`config.mk`:
```
export PLATFORM = ihp-sg13g2
export DESIGN_NAME = i2c_master_multibyte
export DESIGN_NICKNAME = d
export VERILOG_FILES = /design/src/rtl/i2c_master_multibyte.sv
export SDC_FILE = /design/constraint.sdc
export NUM_CORES = 1
export LEC_CHECK = 0
export BUFFER_PORTS_ARGS = -buffer_cell sg13g2_buf_2
export CAP_MARGIN = 25
export CORE_MARGIN = 17
export CORE_UTILIZATION = 50
export CTS_CLUSTER_SIZE = 8
export DETAILED_ROUTE_END_ITERATION = 8
export GPL_TIMING_DRIVEN = 0
export PLACE_DENSITY = 0.72
export SYNTH_ARGS = -nofsm -noshare
export SYNTH_HDL_FRONTEND = slang
export SYNTH_SLANG_ARGS = --single-unit
```
`constraint.sdc`:
```
create_clock -name clock_100khz -period 2.45 [get_ports clock_100khz]
set_clock_uncertainty 0.05 [all_clocks]
set_input_delay 0.49 -clock clock_100khz [delete_from_list [all_inputs] [get_ports clock_100khz]]
set_output_delay 0.49 -clock clock_100khz [all_outputs]
set_load 0.01 [all_outputs]
```
`src/rtl/i2c_master_multibyte.sv`:
```
// rtl/i2c_master_multibyte.sv - multi-byte I2C master with read, probe and NACK abort.
// Optional SCL clock stretching is enabled by defining I2C_CLOCK_STRETCH_EN.
module i2c_master_multibyte #(
    parameter int MAX_BYTES      = 4,
    parameter int CLKS_PER_PHASE = 1,
    parameter int COUNT_W        = 5
) (
    input  logic                   clock_100khz,
    input  logic                   reset,
    input  logic                   start,
    input  logic [6:0]             slave_address,
    input  logic                   rw,
    input  logic [COUNT_W-1:0]     num_bytes,
    input  logic [8*MAX_BYTES-1:0] write_data,
    output logic [8*MAX_BYTES-1:0] read_data,
    output logic                   busy,
    output logic                   done,
    output logic                   nack_error,
    input  logic                   i2c_serial_data_input,
    output logic                   i2c_serial_data_output,
    output logic                   i2c_serial_data_oe,
    output logic                   i2c_serial_clock,
    input  logic                   i2c_serial_clock_input
);
    localparam int DW = 8 * MAX_BYTES;
    localparam int TW = (CLKS_PER_PHASE > 1) ? $clog2(CLKS_PER_PHASE) : 1;
`ifdef I2C_CLOCK_STRETCH_EN
    localparam bit STRETCH_EN = 1'b1;
`else
    localparam bit STRETCH_EN = 1'b0;
`endif

    typedef enum logic [2:0] {
        S_IDLE, S_START_A, S_START_B, S_BIT_LO, S_BIT_HI, S_STOP_A, S_STOP_B, S_STOP_C
    } state_t;

    state_t               state, state_next;
    logic [TW-1:0]        timer;
    logic [3:0]           slot;
    logic [COUNT_W-1:0]   byte_idx, n_q;
    logic [7:0]           addr_q;
    logic                 rw_q;
    logic [DW-1:0]        wdata_q, rdata_q;
    logic                 nack_q, done_q;

    logic                 scl_high, hold, phase_end, tx_byte, last_byte, tx_bit, release_sda;
    logic [7:0]           bit_pos;
    logic [7:0]           addr_sh;
    logic [DW-1:0]        wdata_sh;

    always_comb begin
        scl_high  = (state == S_START_A) || (state == S_BIT_HI) ||
                    (state == S_STOP_B)  || (state == S_STOP_C);
        // A slave holding SCL low freezes the timer of any SCL-high phase.
        hold      = STRETCH_EN && scl_high && !i2c_serial_clock_input;
        phase_end = (timer == TW'(CLKS_PER_PHASE - 1)) && !hold;
        tx_byte   = (byte_idx == '0) || !rw_q;
        last_byte = (byte_idx == n_q);
        bit_pos   = 8'(8 * (int'(byte_idx) - 1) + 7 - int'(slot));
        addr_sh   = addr_q >> (4'd7 - slot);
        wdata_sh  = wdata_q >> bit_pos;
        tx_bit    = (byte_idx == '0) ? addr_sh[0] : wdata_sh[0];
        // Slot 8 of a read byte: ACK all but the last byte, which gets NACK (released).
        if (slot == 4'd8) release_sda = tx_byte ? 1'b1 : last_byte;
        else              release_sda = tx_byte ? tx_bit : 1'b1;
    end

    always_comb begin
        state_next         = state;
        i2c_serial_clock   = 1'b1;
        i2c_serial_data_oe = 1'b0;
        case (state)
            S_IDLE: if (start) state_next = S_START_A;
            S_START_A: begin
                i2c_serial_data_oe = 1'b1;
                if (phase_end) state_next = S_START_B;
            end
            S_START_B: begin
                i2c_serial_clock   = 1'b0;
                i2c_serial_data_oe = 1'b1;
                if (phase_end) state_next = S_BIT_LO;
            end
            S_BIT_LO: begin
                i2c_serial_clock   = 1'b0;
                i2c_serial_data_oe = !release_sda;
                if (phase_end) state_next = S_BIT_HI;
            end
            S_BIT_HI: begin
                i2c_serial_data_oe = !release_sda;
                if (phase_end) begin
                    if (slot == 4'd8 && ((tx_byte && i2c_serial_data_input) || last_byte))
                        state_next = S_STOP_A;
                    else
                        state_next = S_BIT_LO;
                end
            end
            S_STOP_A: begin
                i2c_serial_clock   = 1'b0;
                i2c_serial_data_oe = 1'b1;
                if (phase_end) state_next = S_STOP_B;
            end
            S_STOP_B: begin
                i2c_serial_data_oe = 1'b1;
                if (phase_end) state_next = S_STOP_C;
            end
            S_STOP_C: if (phase_end) state_next = S_IDLE;
            default: state_next = S_IDLE;
        endcase
    end

    always_ff @(posedge clock_100khz) begin
        if (reset) begin
            state    <= S_IDLE;
            timer    <= '0;
            slot     <= '0;
            byte_idx <= '0;
            n_q      <= '0;
            addr_q   <= '0;
            rw_q     <= 1'b0;
            wdata_q  <= '0;
            rdata_q  <= '0;
            nack_q   <= 1'b0;
            done_q   <= 1'b0;
        end else begin
            state  <= state_next;
            done_q <= (state == S_STOP_C) && phase_end;
            if (state == S_IDLE || phase_end) timer <= '0;
            else if (!hold)                   timer <= timer + 1'b1;
            if (state == S_IDLE && start) begin
                addr_q   <= {slave_address, rw};
                rw_q     <= rw;
                n_q      <= (num_bytes > COUNT_W'(MAX_BYTES)) ? COUNT_W'(MAX_BYTES) : num_bytes;
                wdata_q  <= write_data;
                rdata_q  <= '0;
                nack_q   <= 1'b0;
                slot     <= '0;
                byte_idx <= '0;
            end else if (state == S_BIT_HI && phase_end) begin
                if (slot == 4'd8) begin
                    slot     <= '0;
                    byte_idx <= byte_idx + 1'b1;
                    if (tx_byte && i2c_serial_data_input) nack_q <= 1'b1;
                end else begin
                    slot <= slot + 1'b1;
                    if (!tx_byte) rdata_q <= rdata_q | (DW'(i2c_serial_data_input) << bit_pos);
                end
            end
        end
    end

    assign busy                   = (state != S_IDLE);
    assign done                   = done_q;
    assign nack_error             = nack_q;
    assign read_data              = rdata_q;
    assign i2c_serial_data_output = !i2c_serial_data_oe;
endmodule

```
# ---- After elaboration in Yosys (flattened, before gate mapping)
# Index checks and enable logic that the tools add are counted.
dict set report totals {
  output_inout_bits 38
  register_bits 93
}
dict set report classes {
  addsub 7
  mux 18
  n_shift 3
  n_eq_ne 17
  n_reduce_logical 23
  bitwise 4
  n_lt_le_gt_ge 1
}
# cell n
set ops {}
lappend ops {{$or 32x32->32} 1}
lappend ops {{$shl 1x8->32} 1}
lappend ops {{$shr 32x8->1} 1}
lappend ops {{$mux 3} 9}
lappend ops {{$pmux 3 s8} 1}
lappend ops {{$ne 2x2->1 const B} 8}
lappend ops {{$eq 3x3->1 const B} 4}
lappend ops {{$add 8x4->8 const B} 1}
lappend ops {{$reduce_and 8->1} 1}
lappend ops {{$shr 8x4->1} 1}
lappend ops {{$sub 8x5->8} 1}
lappend ops {{$eq 3x2->1 const B} 2}
lappend ops {{$reduce_and 3->1} 2}
lappend ops {{$reduce_or 2->1} 3}
lappend ops {{$add 5x1->5 const B} 1}
lappend ops {{$eq 5x5->1} 1}
lappend ops {{$gt 5x3->1 const B} 1}
lappend ops {{$logic_and 1x1->1} 5}
lappend ops {{$logic_not 5->1} 1}
lappend ops {{$mux 1} 5}
lappend ops {{$mux 5} 1}
lappend ops {{$sub 5x1->5 const B} 1}
lappend ops {{$add 4x1->4 const B} 1}
lappend ops {{$eq 4x4->1 const B} 1}
lappend ops {{other kinds (13)} 19}

# ---- Longest topological paths before layout
# Gate-level depths: netlist of the first run.
dict set report logic_depth {
  word_depth 10
  depth_mapped 9
  depth_no_buf 6
}

# ---- Worst setup path before layout of the first run
# OpenSTA, ideal clock, no wires.
dict set report synth_timing {
  kind {register to output}
  start {register slot[1]}
  end {output i2c_serial_data_oe}
  required_ns 1.910
  arrival_ns 1.049
  path_slack_ns 0.861
  n_path_buf 3
  path_stages_with_launch 8
  cell_sequence {dfrbpq_1 buf_2 buf_2 buf_2 mux4_1 mux2_1 a21oi_1 a21o_1}
}
dict set report synth_between {
  elab_chain_cells 7
  elab_cells_between_ends 10
}
# element line
set synth_rtl {}
lappend synth_rtl {{from (decl)} 39} ;# logic [3:0] slot;
lappend synth_rtl {{from (signal assigned)} 144} ;# slot <= slot + 1'b1;
lappend synth_rtl {{$sub 8x5->8 or $sub 3x4->4 (tied branches)} {59, 60}}
lappend synth_rtl {{$shr 32x8->1 or $shr 8x4->1 (tied branches)} {61, 60}}
lappend synth_rtl {{$mux 1} 62} ;# tx_bit = (byte_idx == '0) ? addr_sh[0] : wdata_sh[0];
lappend synth_rtl {{$mux 1} 65} ;# else release_sda = tx_byte ? tx_bit : 1'b1;
lappend synth_rtl {{$mux 1 (*)} 64} ;# if (slot == 4'd8) release_sda = tx_byte ? 1'b1 : last_byte;
lappend synth_rtl {{$logic_not 1->1 (*)} {85, 89}}
lappend synth_rtl {{$pmux 1 s2 (*)} 72} ;# case (state)
lappend synth_rtl {{to (decl)} 21} ;# output logic i2c_serial_data_oe,
# Mark *: on every way between the ends. The rest lies on a longest branch, timed or not.

# ---- Worst setup path after layout of the first run
# Same ends and word-level chain as after synthesis.

==> impl_results.rst, run 1 <==
.. list-table::
   :header-rows: 1

   * - Metric
     - Value
   * - FF-to-FF setup slack
     - between 0.7 and 0.8 ns
   * - Horizontal die dimension
     - roughly 160 µm
   * - Clock latency on the worst-skew pair
     - 0.34 ns
   * - First DRT Iteration DRCs
     - approximately 260
   * - Bufs on Longest Clock Path
     - 2
   * - Status
     - finished with violations
   * - Count of buffers inserted at the top-level ports
     - 86
   * - Number of nets in the layout
     - 759
   * - Number of distinct library cell variants in the gate-level netlist after synthesis
     - 35
   * - Area leader, netlist
     - dfrbpq_1
   * - Overall global routing resource usage
     - around 8.7%
   * - Maximum number of pins on one net before global-route repair
     - 17
   * - Total of warnings raised by yosys
     - 1
   * - Worst setup slack after layout
     - approximately 0.12 ns
   * - Standard cell core area
     - roughly 0.016 mm²
   * - Setup repair after global routing missed its margin
     - no
   * - Io pins
     - just under 90
   * - Crit path top cell by count
     - buf_2
   * - Final setup violation count
     - 0
   * - Max-fanout violation count
     - 1
   * - Slew at the pin closest to its max-slew limit
     - about 0.42 ns
   * - Antenna diode count
     - 0
   * - Highest net fanout along the worst path
     - 8
   * - Total die area
     - approximately 0.026 mm²
   * - Worst Path Arrival
     - approximately 1.8 ns
   * - Most common cell in the synthesized netlist
     - nand2_1
   * - Routed wire length
     - around 16,000 µm
   * - Share of the yosys chip area belonging to registers
     - a little over half
   * - Peak clock frequency supported by timing
     - between 400 and 500 MHz
   * - Startpoint of the worst-slack reg-to-reg timing path
     - state[2]$_SDFFE_PP0P_
   * - Capture point of the worst reg-to-reg path
     - read_data[22]$_SDFFE_PP0P_
   * - Setup TNS Final
     - 0 ns
   * - CP peak stage delay
     - between 0.15 and 0.2 ns
   * - Effective utilization at floorplan
     - 51.7%
   * - Max cap viols
     - 0
   * - Combined area of all synthesized cells
     - 0.00823 mm²
   * - Count of state elements after synthesis
     - 90
   * - Ordered list of cells on the worst path
     - buf_2 > buf_2 > buf_2 > buf_2 > buf_2 > mux4_1 > mux2_1 > a21oi_1 > a21o_1 > buf_2
   * - Avg Inst Size Synth
     - roughly 17 µm²
   * - Max VDD drop
     - approximately 4.4 mV
   * - Post-route ant nets
     - 0
   * - Capturing element type of the critical path
     - primary output
   * - Number of buffers inserted during clock tree synthesis
     - 17
   * - Layout cell share with drive strength beyond 1
     - 19.6%
   * - Count of cells resized by post-cts repair
     - 2
   * - Via density per instance
     - 5.32
   * - Worst-path cell with the longest stage delay
     - dfrbpq_1
   * - Post-CTS clock slew at the launch and capture registers of the worst setup and hold paths
     - about 0.040 ns
   * - Power density of the placed cells
     - 310 mW/mm²
   * - Depth of the worst register-to-register path
     - 10
   * - H-tree depth
     - 4
   * - Via Count
     - approximately 3,800
   * - Commonest cells in the synthesized netlist
     - 96 x nand2_1, 92 x a21oi_1, 90 x dfrbpq_1, 52 x nor2_1, 16 x buf_1
   * - HPWL reported at the end of detailed placement
     - between 10,000 and 15,000 µm
   * - Max-slew violation total from the final report
     - 0
   * - Length of the first detailed-routing pass in iterations
     - 4
   * - Type of the worst setup path
     - reg2out
   * - Wire length of the first global-routing pass
     - approximately 26,000 µm
   * - Number of tap cells added at floorplan
     - 0
   * - Critical Path Start Type
     - flop
   * - Number of buffers inserted by hold repair at cts
     - 0
   * - Number of sinks driven by the clock tree
     - 90
   * - Ranking of synthesized cells by area
     - dfrbpq_1 54%, a21oi_1 10%, nand2_1 8.5%
   * - Critical hold path startpoint
     - read_data[16]$_SDFFE_PP0P_
   * - Fraction of the cycle the final worst path needs
     - 94.9%
   * - Violated checks
     - fanout limit
   * - Area growth syn-to-layout
     - 25.1%
   * - Req. time, crit path
     - ~1.9 ns
   * - Dpl cell area
     - 0.00986 mm²
   * - Grt ovf
     - 0
   * - Worst hold endpoint
     - read_data[16]$_SDFFE_PP0P_
   * - Total setup buffers inserted after CTS
     - 0
   * - Row Count
     - 33
   * - Final non-filler cell area
     - 0.0103 mm²
   * - Leakage dissipation
     - 0.404 µW
   * - Placer's final routability congestion estimate
     - between 0.5 and 0.6
   * - Clock tree from TritonCTS
     - built
   * - Primary FF master, synth
     - dfrbpq_1
   * - Hold Path Class
     - reg2reg
   * - Area share of the largest cell type after synthesis
     - 53.6%
   * - Clock Tree Root
     - buf_4
   * - Final hold viol count
     - 0
   * - Post-synthesis cell count
     - just under 500
   * - Number of global-route vias before repair
     - just under 4,000
   * - Hold Path Cell Cnt
     - 2
   * - Headroom to the max-slew limit
     - ~83%
   * - Antenna violations before repair
     - 0
   * - Worst slack after detailed placement
     - 0.291 ns
   * - DRC violation count after routing
     - 0
   * - Height of the die
     - 162 µm
   * - Final critical delay including setup and external delays
     - around 2.3 ns
   * - DR WL/cell
     - 22.8 µm
metrics by stage:
| step | hold WS (ns) | std cells | total power (µW) | util (%) |
|---|---|---|---|---|
| global route | 0.243 | 713 | 3300 | 64.7 |
| finish | 0.229 | 713 | 3190 | 64.7 |
| global placement | 0.220 | 662 | 2320 | 60.6 |
| CTS | 0.232 | 713 | 3210 | 64.6 |
| floorplan | 0.225 | 576 | 2250 | - |
| detailed placement | 0.222 | 690 | 2340 | 61.9 |
cell type report:
class / count / area (µm²)
Sequential cell: 90 / 4410
Multi-Input combinational cell: 346 / 3330
Inverter: 9 / 49.0
Clock inverter: 6 / 32.7
Tie cell: 91 / 660
Fill cell: 809 / 5630
Clock buffer: 17 / 392
Buffer: 40 / 430
Timing Repair Buffer: 114 / 996
layout by cell type (no fill, tap or decap), drive strengths merged, types with 11 or more instances in the layout:
| master | n |
|---|---|
| buf | 171 |
| a21oi | 92 |
| nor3 | 18 |
| dfrbpq | 90 |
| nor2 | 52 |
| nand2 | 96 |
| tiehi | 90 |
| inv | 15 |
| nand2b | 14 |
| nand3 | 11 |
worst max-delay path by stage:
stage | start | end | slack [ns] | depth (start not counted)
after detailed placement | slot[0]$_SDFFE_PP0P_ | i2c_serial_data_oe | 0.29 | 10
final | slot[1]$_SDFFE_PP0P_ | i2c_serial_data_oe | 0.12 | 10
after global routing | slot[0]$_SDFFE_PP0P_ | i2c_serial_data_oe | 0.006 | 10
after floorplan | slot[1]$_SDFFE_PP0P_ | i2c_serial_data_oe | 0.86 | 7
after global placement | slot[0]$_SDFFE_PP0P_ | i2c_serial_data_oe | 0.56 | 8
after CTS | slot[1]$_SDFFE_PP0P_ | i2c_serial_data_oe | 0.04 | 10
cell families after synthesis:
family,count (synthesis),synth area share (%)
AND/OR/NAND/NOR,214,21.6
AO/OA/AOI/OAI,105,11.7
flip-flops,90,53.6
buffers and inverters,49,5.82
multiplexers,14,4.78
XOR/XNOR,13,2.29
other,2,0.176
critical path, delay by kind of cell (launching register included):
kind	cells	cell delay (ns)
buffers and inverters	6	0.75
AO/OA/AOI/OAI	2	0.23
multiplexers	2	0.28
flip-flops	1	0.17
power by group:
part / internal [µW] / switching [µW]
clock network: 500 / 364
registers: 2060 / 19.5
logic: 99.0 / 144
total: 2660 / 528
layer usage:
metal / part of all wire, % / vias up / wire, µm / global-route usage [%]
Metal1: - / 2071 / - / -
Metal2: 57 / 1660 / 9240 / 22.7
Metal3: 41 / 64 / 6690 / 12.9
Metal4: 1.8 / 0 / 299 / 0.174
Metal5: 0 / - / 0 / 0
registers in the layout (all words and copies together) (netlist names), 3 cells and up:
register	count
byte_idx	5
read_data	32
slot	4
wdata_q	32
n_q	3
state	3
addr_q	8
No activity file was read; power rests on OpenSTA's default activity.
==> run 2, diff against run 1 <==
--- a/config.mk
+++ b/config.mk
@@ -10,8 +10,8 @@
 export CORE_MARGIN = 17
 export CORE_UTILIZATION = 50
-export CTS_CLUSTER_SIZE = 8
 export DETAILED_ROUTE_END_ITERATION = 8
 export GPL_TIMING_DRIVEN = 0
 export PLACE_DENSITY = 0.72
+export REMOVE_ABC_BUFFERS = 1
 export SYNTH_ARGS = -nofsm -noshare
 export SYNTH_HDL_FRONTEND = slang
==> constraint.sdc (replaced) <==
create_clock -name clock_100khz -period 2.45 [get_ports clock_100khz]
set_clock_uncertainty 0.05 [all_clocks]
set_input_delay 0 -clock clock_100khz [delete_from_list [all_inputs] [get_ports clock_100khz]]
set_output_delay 0 -clock clock_100khz [all_outputs]
set_load 0.01 [all_outputs]
==> impl_results.rst, run 2 (synthesis gave the netlist of run 1 again) <==
.. list-table::
   :header-rows: 1

   * - Metric
     - Value
   * - Worst setup slack after layout
     - 0.289 ns (+0.164 ns)
   * - Critical hold path startpoint
     - start
   * - Number of buffers inserted during clock tree synthesis
     - 17 (unchanged)
   * - Setup TNS Final
     - 0 ns (unchanged)
   * - Max-fanout violation count
     - 1 (unchanged)
   * - Layout cell share with drive strength beyond 1
     - 15.1% (-4.5 points)
   * - Number of sinks driven by the clock tree
     - 90 (unchanged)
   * - Effective utilization at floorplan
     - 51.7% (unchanged)
   * - Bufs on Longest Clock Path
     - 2 (unchanged)
   * - Wire length of the first global-routing pass
     - 26,800 µm (+4.6%)
   * - Sequential share of power
     - 64.6% (-0.7 points)
   * - Number of global-route vias before repair
     - 4,133 (+4.4%)
   * - Length of the first detailed-routing pass in iterations
     - 4 (unchanged)
   * - Worst path bufs/invs
     - 4 (-2)
   * - Highest net fanout along the worst path
     - 8 (unchanged)
   * - Design Power
     - 3230 µW (+1.3%)
   * - Flip-flop and latch area
     - 0.00441 mm² (unchanged)
   * - Req. time, crit path
     - 2.62 ns (+0.71 ns)
   * - First DRT Iteration DRCs
     - 185 (-29%)
   * - Final hold viol count
     - 0 (unchanged)
   * - Area growth syn-to-layout
     - 31.4%
   * - Slew at the pin closest to its max-slew limit
     - 0.493 ns (+0.0737 ns)
   * - Final non-filler cell area
     - 0.0108 mm² (+5.1%)
   * - Top delay family on crit path
     - buffers and inverters
   * - Violated checks
     - fanout limit
   * - Count of cells resized by post-cts repair
     - 0 (-2)
   * - Standard cell core area
     - 0.0159 mm² (unchanged)
   * - Power density of the placed cells
     - 299 mW/mm² (-3.6%)
   * - Most common library cell in the layout ignoring fill and taps
     - nand2_1
   * - Max cap viols
     - 0 (unchanged)
   * - Total die area
     - 0.0263 mm² (unchanged)
   * - Combinational group share of total power
     - 8.4% (+0.8 points)
   * - Hold Path Class
     - in2reg
   * - Post-CTS clock slew at the launch and capture registers of the worst setup and hold paths
     - 0.04 ns (about the same)
   * - Placer's final routability congestion estimate
     - 0.525 (+4.9%)
   * - Final setup violation count
     - 0 (unchanged)
   * - Maximum number of pins on one net before global-route repair
     - 17 (unchanged)
   * - Antenna violations before repair
     - 0 (unchanged)
   * - Fraction of power spent switching nets
     - 16.7% (+0.15 points)
   * - Via Count
     - 3,954 (+4.2%)
   * - Max-slew violation total from the final report
     - 0 (unchanged)
   * - Horizontal die dimension
     - 162 µm (unchanged)
   * - Height of the die
     - 162 µm (unchanged)
   * - Max VDD drop
     - 6.23 mV (+40%)
   * - Routed wire length
     - 16,900 µm (+4.0%)
   * - DRC violation count after routing
     - 0 (unchanged)
   * - Antenna diode count
     - 0 (unchanged)
   * - Worst-path cell with the longest stage delay
     - dlygate4sd3_1
   * - Row Count
     - 33 (unchanged)
   * - Clock latency on the worst-skew pair
     - 0.33 ns (about the same)
   * - Headroom to the max-slew limit
     - 80.3% (-2.9 points)
   * - Post-route ant nets
     - 0 (unchanged)
   * - Ordered list of cells on the worst path
     - nor3_1 > and2_1 > buf_1 > buf_1 > nand3_1 > dlygate4sd3_1 > a21oi_1 > dlygate4sd3_1
   * - Count of buffers inserted at the top-level ports
     - 86 (unchanged)
   * - Final critical delay including setup and external delays
     - 2.16 ns (-0.164 ns)
   * - Worst hold endpoint
     - wdata_q[22]$_SDFFE_PP0P_
   * - Via density per instance
     - 5.33 (+0.12%)
   * - Leakage dissipation
     - 0.385 µW (-4.8%)
   * - Number of tap cells added at floorplan
     - 0 (unchanged)
   * - HPWL reported at the end of detailed placement
     - 12,800 µm (-0.93%)
   * - Grt ovf
     - 0 (unchanged)
   * - Peak clock frequency supported by timing
     - 463 MHz (+7.6%)
   * - Most frequent cells in the layout
     - 96 x nand2_1, 92 x a21oi_1, 90 x dfrbpq_1, 90 x tiehi, 86 x buf_2
   * - FF-to-FF setup slack
     - 0.29 ns (-0.43 ns)
   * - Startpoint of the worst-slack reg-to-reg timing path
     - state[0]$_SDFFE_PP0P_
   * - Switching power
     - 539 µW (+2.2%)
   * - Number of nets in the layout
     - 788 (+3.8%)
   * - Worst slack after detailed placement
     - 0.418 ns (+0.127 ns)
   * - Hold Path Cell Cnt
     - 5 (+3)
   * - Proportion of power drawn by the clock network
     - 27.0% (about the same)
   * - Worst Path Arrival
     - 2.33 ns (+0.54 ns)
   * - Fraction of the cycle the final worst path needs
     - 88.2% (-6.7 points)
   * - Depth of the worst register-to-register path
     - 8 (-2)
   * - Total setup buffers inserted after CTS
     - 0 (unchanged)
   * - Status
     - finished with violations
   * - H-tree depth
     - 4 (unchanged)
   * - Dpl cell area
     - 0.00956 mm² (-3.0%)
   * - Filler Cell Count
     - 775 (-4.2%)
   * - Setup repair after global routing missed its margin
     - no
   * - Number of buffers inserted by hold repair at cts
     - 51 (+51)
   * - Clock Tree Root
     - buf_4
   * - CP peak stage delay
     - 0.41 ns (+0.24 ns)
   * - Io pins
     - 88 (unchanged)
   * - Capturing element type of the critical path
     - flop
   * - Multi-input gate area
     - 0.00333 mm² (unchanged)
   * - Clock tree from TritonCTS
     - built
   * - Type of the worst setup path
     - reg2reg
   * - Cell Int Power
     - 2690 µW (+1.1%)
   * - DR WL/cell
     - 22.7 µm (about the same)
   * - Overall global routing resource usage
     - 8.94% (+0.28 points)
   * - Capture point of the worst reg-to-reg path
     - n_q[0]$_SDFFE_PP0P_
   * - Critical Path Start Type
     - flop
## run 2: cell count changes in the layout (fill, tap and decap cells not counted), sizes merged
cell	delta
dlygate4sd3	+51
buf	-22
## run 2: layer usage
| metal | vias to the layer above | track usage (%) | wire length [µm] |
|---|---|---|---|
| Metal5 | - | 0 | 0 |
| Metal1 | 2125 | - | - |
| Metal3 | 88 | 13.0 | 6940 |
| Metal2 | 1741 | 23.7 | 9210 |
| Metal4 | 0 | 0.331 | 718 |
## run 2: area by class of cell
| type | count | share of cell area [%] |
|---|---|---|
| multi-input combinational | 346 | 30.8 |
| clock buffer | 17 | 3.62 |
| tie | 91 | 6.10 |
| timing repair buffer | 183 | 18.0 |
| sequential | 90 | 40.8 |
| inverter | 9 | 0.453 |
| clock inverter | 6 | 0.302 |
## run 2: worst max path at each step
stage                        startpoint                         end  slack [ns]  cells past startpoint
2_1_floorplan     state[0]$_SDFFE_PP0P_        slot[3]$_SDFFE_PP0P_        0.34                      4
3_3_place_gp      state[2]$_SDFFE_PP0P_        slot[3]$_SDFFE_PP0P_       -0.52                      4
3_5_place_dp   byte_idx[0]$_SDFFE_PP0P_  read_data[21]$_SDFFE_PP0P_        0.42                      8
4_1_cts            slot[2]$_SDFFE_PP0P_          i2c_serial_data_oe        0.30                      9
5_1_grt            slot[2]$_SDFFE_PP0P_          i2c_serial_data_oe        0.09                      9
6_report          state[0]$_SDFFE_PP0P_         n_q[0]$_SDFFE_PP0P_        0.29                      8
## run 2: worst reg2reg max path, stage by stage, from the launching register on
cell	delay, ns
dfrbpq_1	0.24
nor3_1	0.26
and2_1	0.15
buf_1	0.15
buf_1	0.21
nand3_1	0.13
dlygate4sd3_1	0.41
a21oi_1	0.08
dlygate4sd3_1	0.37
## run 2: power groups by stage
| stage | clock [µW] | combinational (µW) | sequential, µW |
|---|---|---|---|
| final | 873 | 272 | 2090 |
| after global routing | 954 | 301 | 2090 |
| after CTS | 897 | 268 | 2080 |
| after detailed placement | 0 | 220 | 2110 |
| after global placement | 0 | 193 | 2100 |
| after floorplan | 0 | 122 | 2100 |
## run 2: per-stage QoR
stage               util (%)  cells  hold WS (ns)
global route            67.9    742        0.0300
floorplan                  -    536       0.00272
finish                  67.9    742        0.0413
detailed placement      60.0    668         0.123
CTS                     67.9    742        0.0223
global placement        57.9    622         0.121
==> run 3, diff against run 2 <==
- ABC_AREA: default -> 1
==> impl_results.rst, run 3 <==
.. list-table::
   :header-rows: 1

   * - Metric
     - Value
   * - Total Metal3 wirelength after detailed routing
     - 7330 µm (+5.5%)
   * - DRC violation count after routing
     - 0 (unchanged)
   * - Count of buffers inserted at the top-level ports
     - 86 (unchanged)
   * - Primary FF master, synth
     - dfrbpq_1
   * - Height of the die
     - 166 µm (+2.3%)
   * - Length of routed wiring on Metal2
     - 9870 µm (+7.1%)
   * - Placer's final routability congestion estimate
     - 0.510 (-2.9%)
   * - Post-route ant nets
     - 0 (unchanged)
   * - Area growth syn-to-layout
     - 26.9%
   * - Row Count
     - 34 (+3.0%)
   * - Max-slew violation total from the final report
     - 0 (unchanged)
   * - Final setup violation count
     - 0 (unchanged)
   * - Filler Cell Count
     - 857 (+11%)
   * - Length of the first detailed-routing pass in iterations
     - 4 (unchanged)
   * - Layout cell share with drive strength beyond 1
     - 19.9% (+4.8 points)
   * - Number of distinct library cell variants in the gate-level netlist after synthesis
     - 34 (-2.9%)
   * - Peak clock frequency supported by timing
     - 450 MHz (-2.8%)
   * - Number of tap cells added at floorplan
     - 0 (unchanged)
   * - Number of buffers inserted during clock tree synthesis
     - 17 (unchanged)
   * - Clock Tree Root
     - buf_4
   * - Most frequent cells in the layout
     - 102 x inv_1, 90 x dfrbpq_1, 90 x tiehi
   * - Worst setup slack after layout
     - 0.226 ns (-0.0628 ns)
   * - Number of nets in the layout
     - 850 (+7.9%)
   * - Hold Path Class
     - in2reg
   * - Fraction of the cycle the final worst path needs
     - 90.8% (+2.6 points)
   * - Dpl cell area
     - 0.00986 mm² (+3.1%)
   * - Post-synthesis cell count
     - 552 (+13%)
   * - Area share of the largest cell type after synthesis
     - 50.6% (-3.0 points)
   * - H-tree depth
     - 4 (unchanged)
   * - Req. time, crit path
     - 2.62 ns (about the same)
   * - Total die area
     - 0.0276 mm² (+4.7%)
   * - Bufs on Longest Clock Path
     - 2 (unchanged)
   * - Antenna diode count
     - 0 (unchanged)
   * - Worst slack after detailed placement
     - 0.355 ns (-0.0638 ns)
   * - Combined area of all synthesized cells
     - 0.00872 mm² (+5.9%)
   * - Power density of the placed cells
     - 346 mW/mm² (+16%)
   * - Final critical delay including setup and external delays
     - 2.22 ns (+0.0628 ns)
   * - Highest net fanout along the worst path
     - 8 (unchanged)
   * - Metal4 wirelength from detailed routing
     - 631 µm (-12%)
   * - Maximum number of pins on one net before global-route repair
     - 17 (unchanged)
   * - Headroom to the max-slew limit
     - 81.7% (+1.4 points)
   * - Horizontal die dimension
     - 166 µm (+2.3%)
   * - First DRT Iteration DRCs
     - 247 (+34%)
   * - Commonest cells in the synthesized netlist
     - 96 x inv_1, 90 x dfrbpq_1, 63 x a21oi_1, 52 x o21ai_1, 48 x nand3_1
   * - Share of the yosys chip area belonging to registers
     - 50.6% (-3.0 points)
   * - Capturing element type of the critical path
     - flop
   * - Design Power
     - 3830 µW (+19%)
   * - Via density per instance
     - 5.37 (+0.78%)
   * - Slew at the pin closest to its max-slew limit
     - 0.458 ns (-0.0350 ns)
   * - Most common cell in the synthesized netlist
     - inv_1
   * - Effective utilization at floorplan
     - 51.6% (-0.097 points)
   * - Routed wire length
     - 17,800 µm (+5.7%)
   * - Total of warnings raised by yosys
     - 1 (unchanged)
   * - Number of global-route vias before repair
     - 4,472 (+8.2%)
   * - Worst Path Arrival
     - 2.40 ns (+0.07 ns)
   * - Max VDD drop
     - 2.62 mV (-58%)
   * - Setup TNS Final
     - 0 ns (unchanged)
   * - Violated checks
     - fanout limit
   * - Wire length of the first global-routing pass
     - 28,700 µm (+7.5%)
   * - Antenna violations before repair
     - 0 (unchanged)
   * - Worst slack on hold paths
     - 0.0173 ns (-0.0240 ns)
   * - Count of state elements after synthesis
     - 90 (unchanged)
   * - Top sig layer
     - Metal4
   * - Clock latency on the worst-skew pair
     - 0.34 ns (about the same)
   * - Status
     - finished with violations
   * - Max-fanout violation count
     - 1 (unchanged)
   * - Critical Path Start Type
     - flop
   * - Via Count
     - 4,318 (+9.2%)
   * - Io pins
     - 88 (unchanged)
   * - Setup repair after global routing missed its margin
     - no
   * - Area leader, netlist
     - dfrbpq_1
   * - HPWL reported at the end of detailed placement
     - 13,200 µm (+2.9%)
   * - Most common library cell in the layout ignoring fill and taps
     - inv_1
   * - Clock tree from TritonCTS
     - built
   * - Max cap viols
     - 0 (unchanged)
   * - DR WL/cell
     - 22.2 µm (-2.5%)
   * - Final hold viol count
     - 0 (unchanged)
   * - Leakage dissipation
     - 0.430 µW (+12%)
   * - Number of sinks driven by the clock tree
     - 90 (unchanged)
   * - Standard cell core area
     - 0.0169 mm² (+6.1%)
   * - Overall global routing resource usage
     - 8.99% (+0.044 points)
   * - Final non-filler cell area
     - 0.0111 mm² (+2.3%)
   * - Post-CTS clock slew at the launch and capture registers of the worst setup and hold paths
     - 0.04 ns (about the same)
   * - Ranking of synthesized cells by area
     - dfrbpq_1 51%, a21oi_1 6.6%, inv_1 6.0%
   * - Avg Inst Size Synth
     - 15.8 µm² (-6.5%)
   * - Type of the worst setup path
     - reg2reg
   * - Grt ovf
     - 0 (unchanged)
-- run 3: cell types whose count changed in the layout (fill, tap and decap cells not counted), moves of 8 or more --
cell / previous run / this run
nand2_1: 96 / 33
nand3_1: 11 / 48
a21oi_1: 92 / 63
buf_1: 46 / 38
a22oi_1: 1 / 11
nand2b_1: 13 / 4
nand2_2: 0 / 9
nor2_1: 52 / 30
inv_1: 15 / 102
o21ai_1: 9 / 52
a21oi_2: 0 / 25
-- run 3: power by group --
group          switching, µW  internal (µW)  total [µW]
clock                    377            500         877
combinational            376            233         608
sequential              67.2           2280        2340
-- run 3: final timing paths --
check / slack [ns] / endpoint / cells past startpoint / from
setup / recovery: 0.23 / n_q[0]$_SDFFE_PP0P_ / 11 / state[1]$_SDFFE_PP0P_
hold / removal: 0.02 / addr_q[1]$_SDFFE_PP0P_ / 4 / start
setup reg to reg: 0.23 / n_q[0]$_SDFFE_PP0P_ / 11 / state[1]$_SDFFE_PP0P_
hold reg to reg: 0.24 / nack_error$_SDFFE_PP0P_ / 2 / nack_error$_SDFFE_PP0P_
-- run 3: critical path: stages, from the launching register on --
cell and delay, ns:
dfrbpq_1 0.21, nor2_1 0.11, nand2_1 0.12, nor2b_1 0.15, buf_1 0.21, buf_1 0.23
inv_2 0.05, buf_1 0.14, nor4_1 0.27, a22oi_1 0.11, nor2_1 0.08, dlygate4sd3_1 0.38
-- run 3: metal layers --
metal | vias to the layer above | track usage (%)
Metal3 | 102 | 12.8
Metal4 | 0 | 0.115
Metal2 | 1936 | 24.5
Metal5 | - | 0
Metal1 | 2280 | -
-- run 3: stage by stage --
step / util [%] / cells
floorplan: - / 609
global placement: 56.7 / 695
detailed placement: 58.3 / 733
CTS: 65.5 / 804
global route: 65.5 / 804
finish: 65.5 / 804
-- run 3: cells by family after synthesis --
kind of cell    share of synthesized area (%)
xor+xnor                                0.832
other cells                             0.166
buf+inv                                  13.0
compound gates                           18.0
simple gates                             17.5
flops                                    50.6
-- run 3: cell type report --
type,count,area [µm²],area share (%)
flip-flops and latches,90,4410,39.8
multi-input cells,326,3160,28.6
repair buffers,172,1840,16.6
tie cells,91,660,5.97
inverters,102,570,5.15
clock buffers,17,392,3.54
clock inverters,6,32.7,0.295
-- run 3: what timing repair did --
action	in CTS	in global routing
hold endpoints to repair	49	0
resized for setup	0	0
hold buffers	48	0
setup endpoints to repair	0	0
setup buffers	0	0
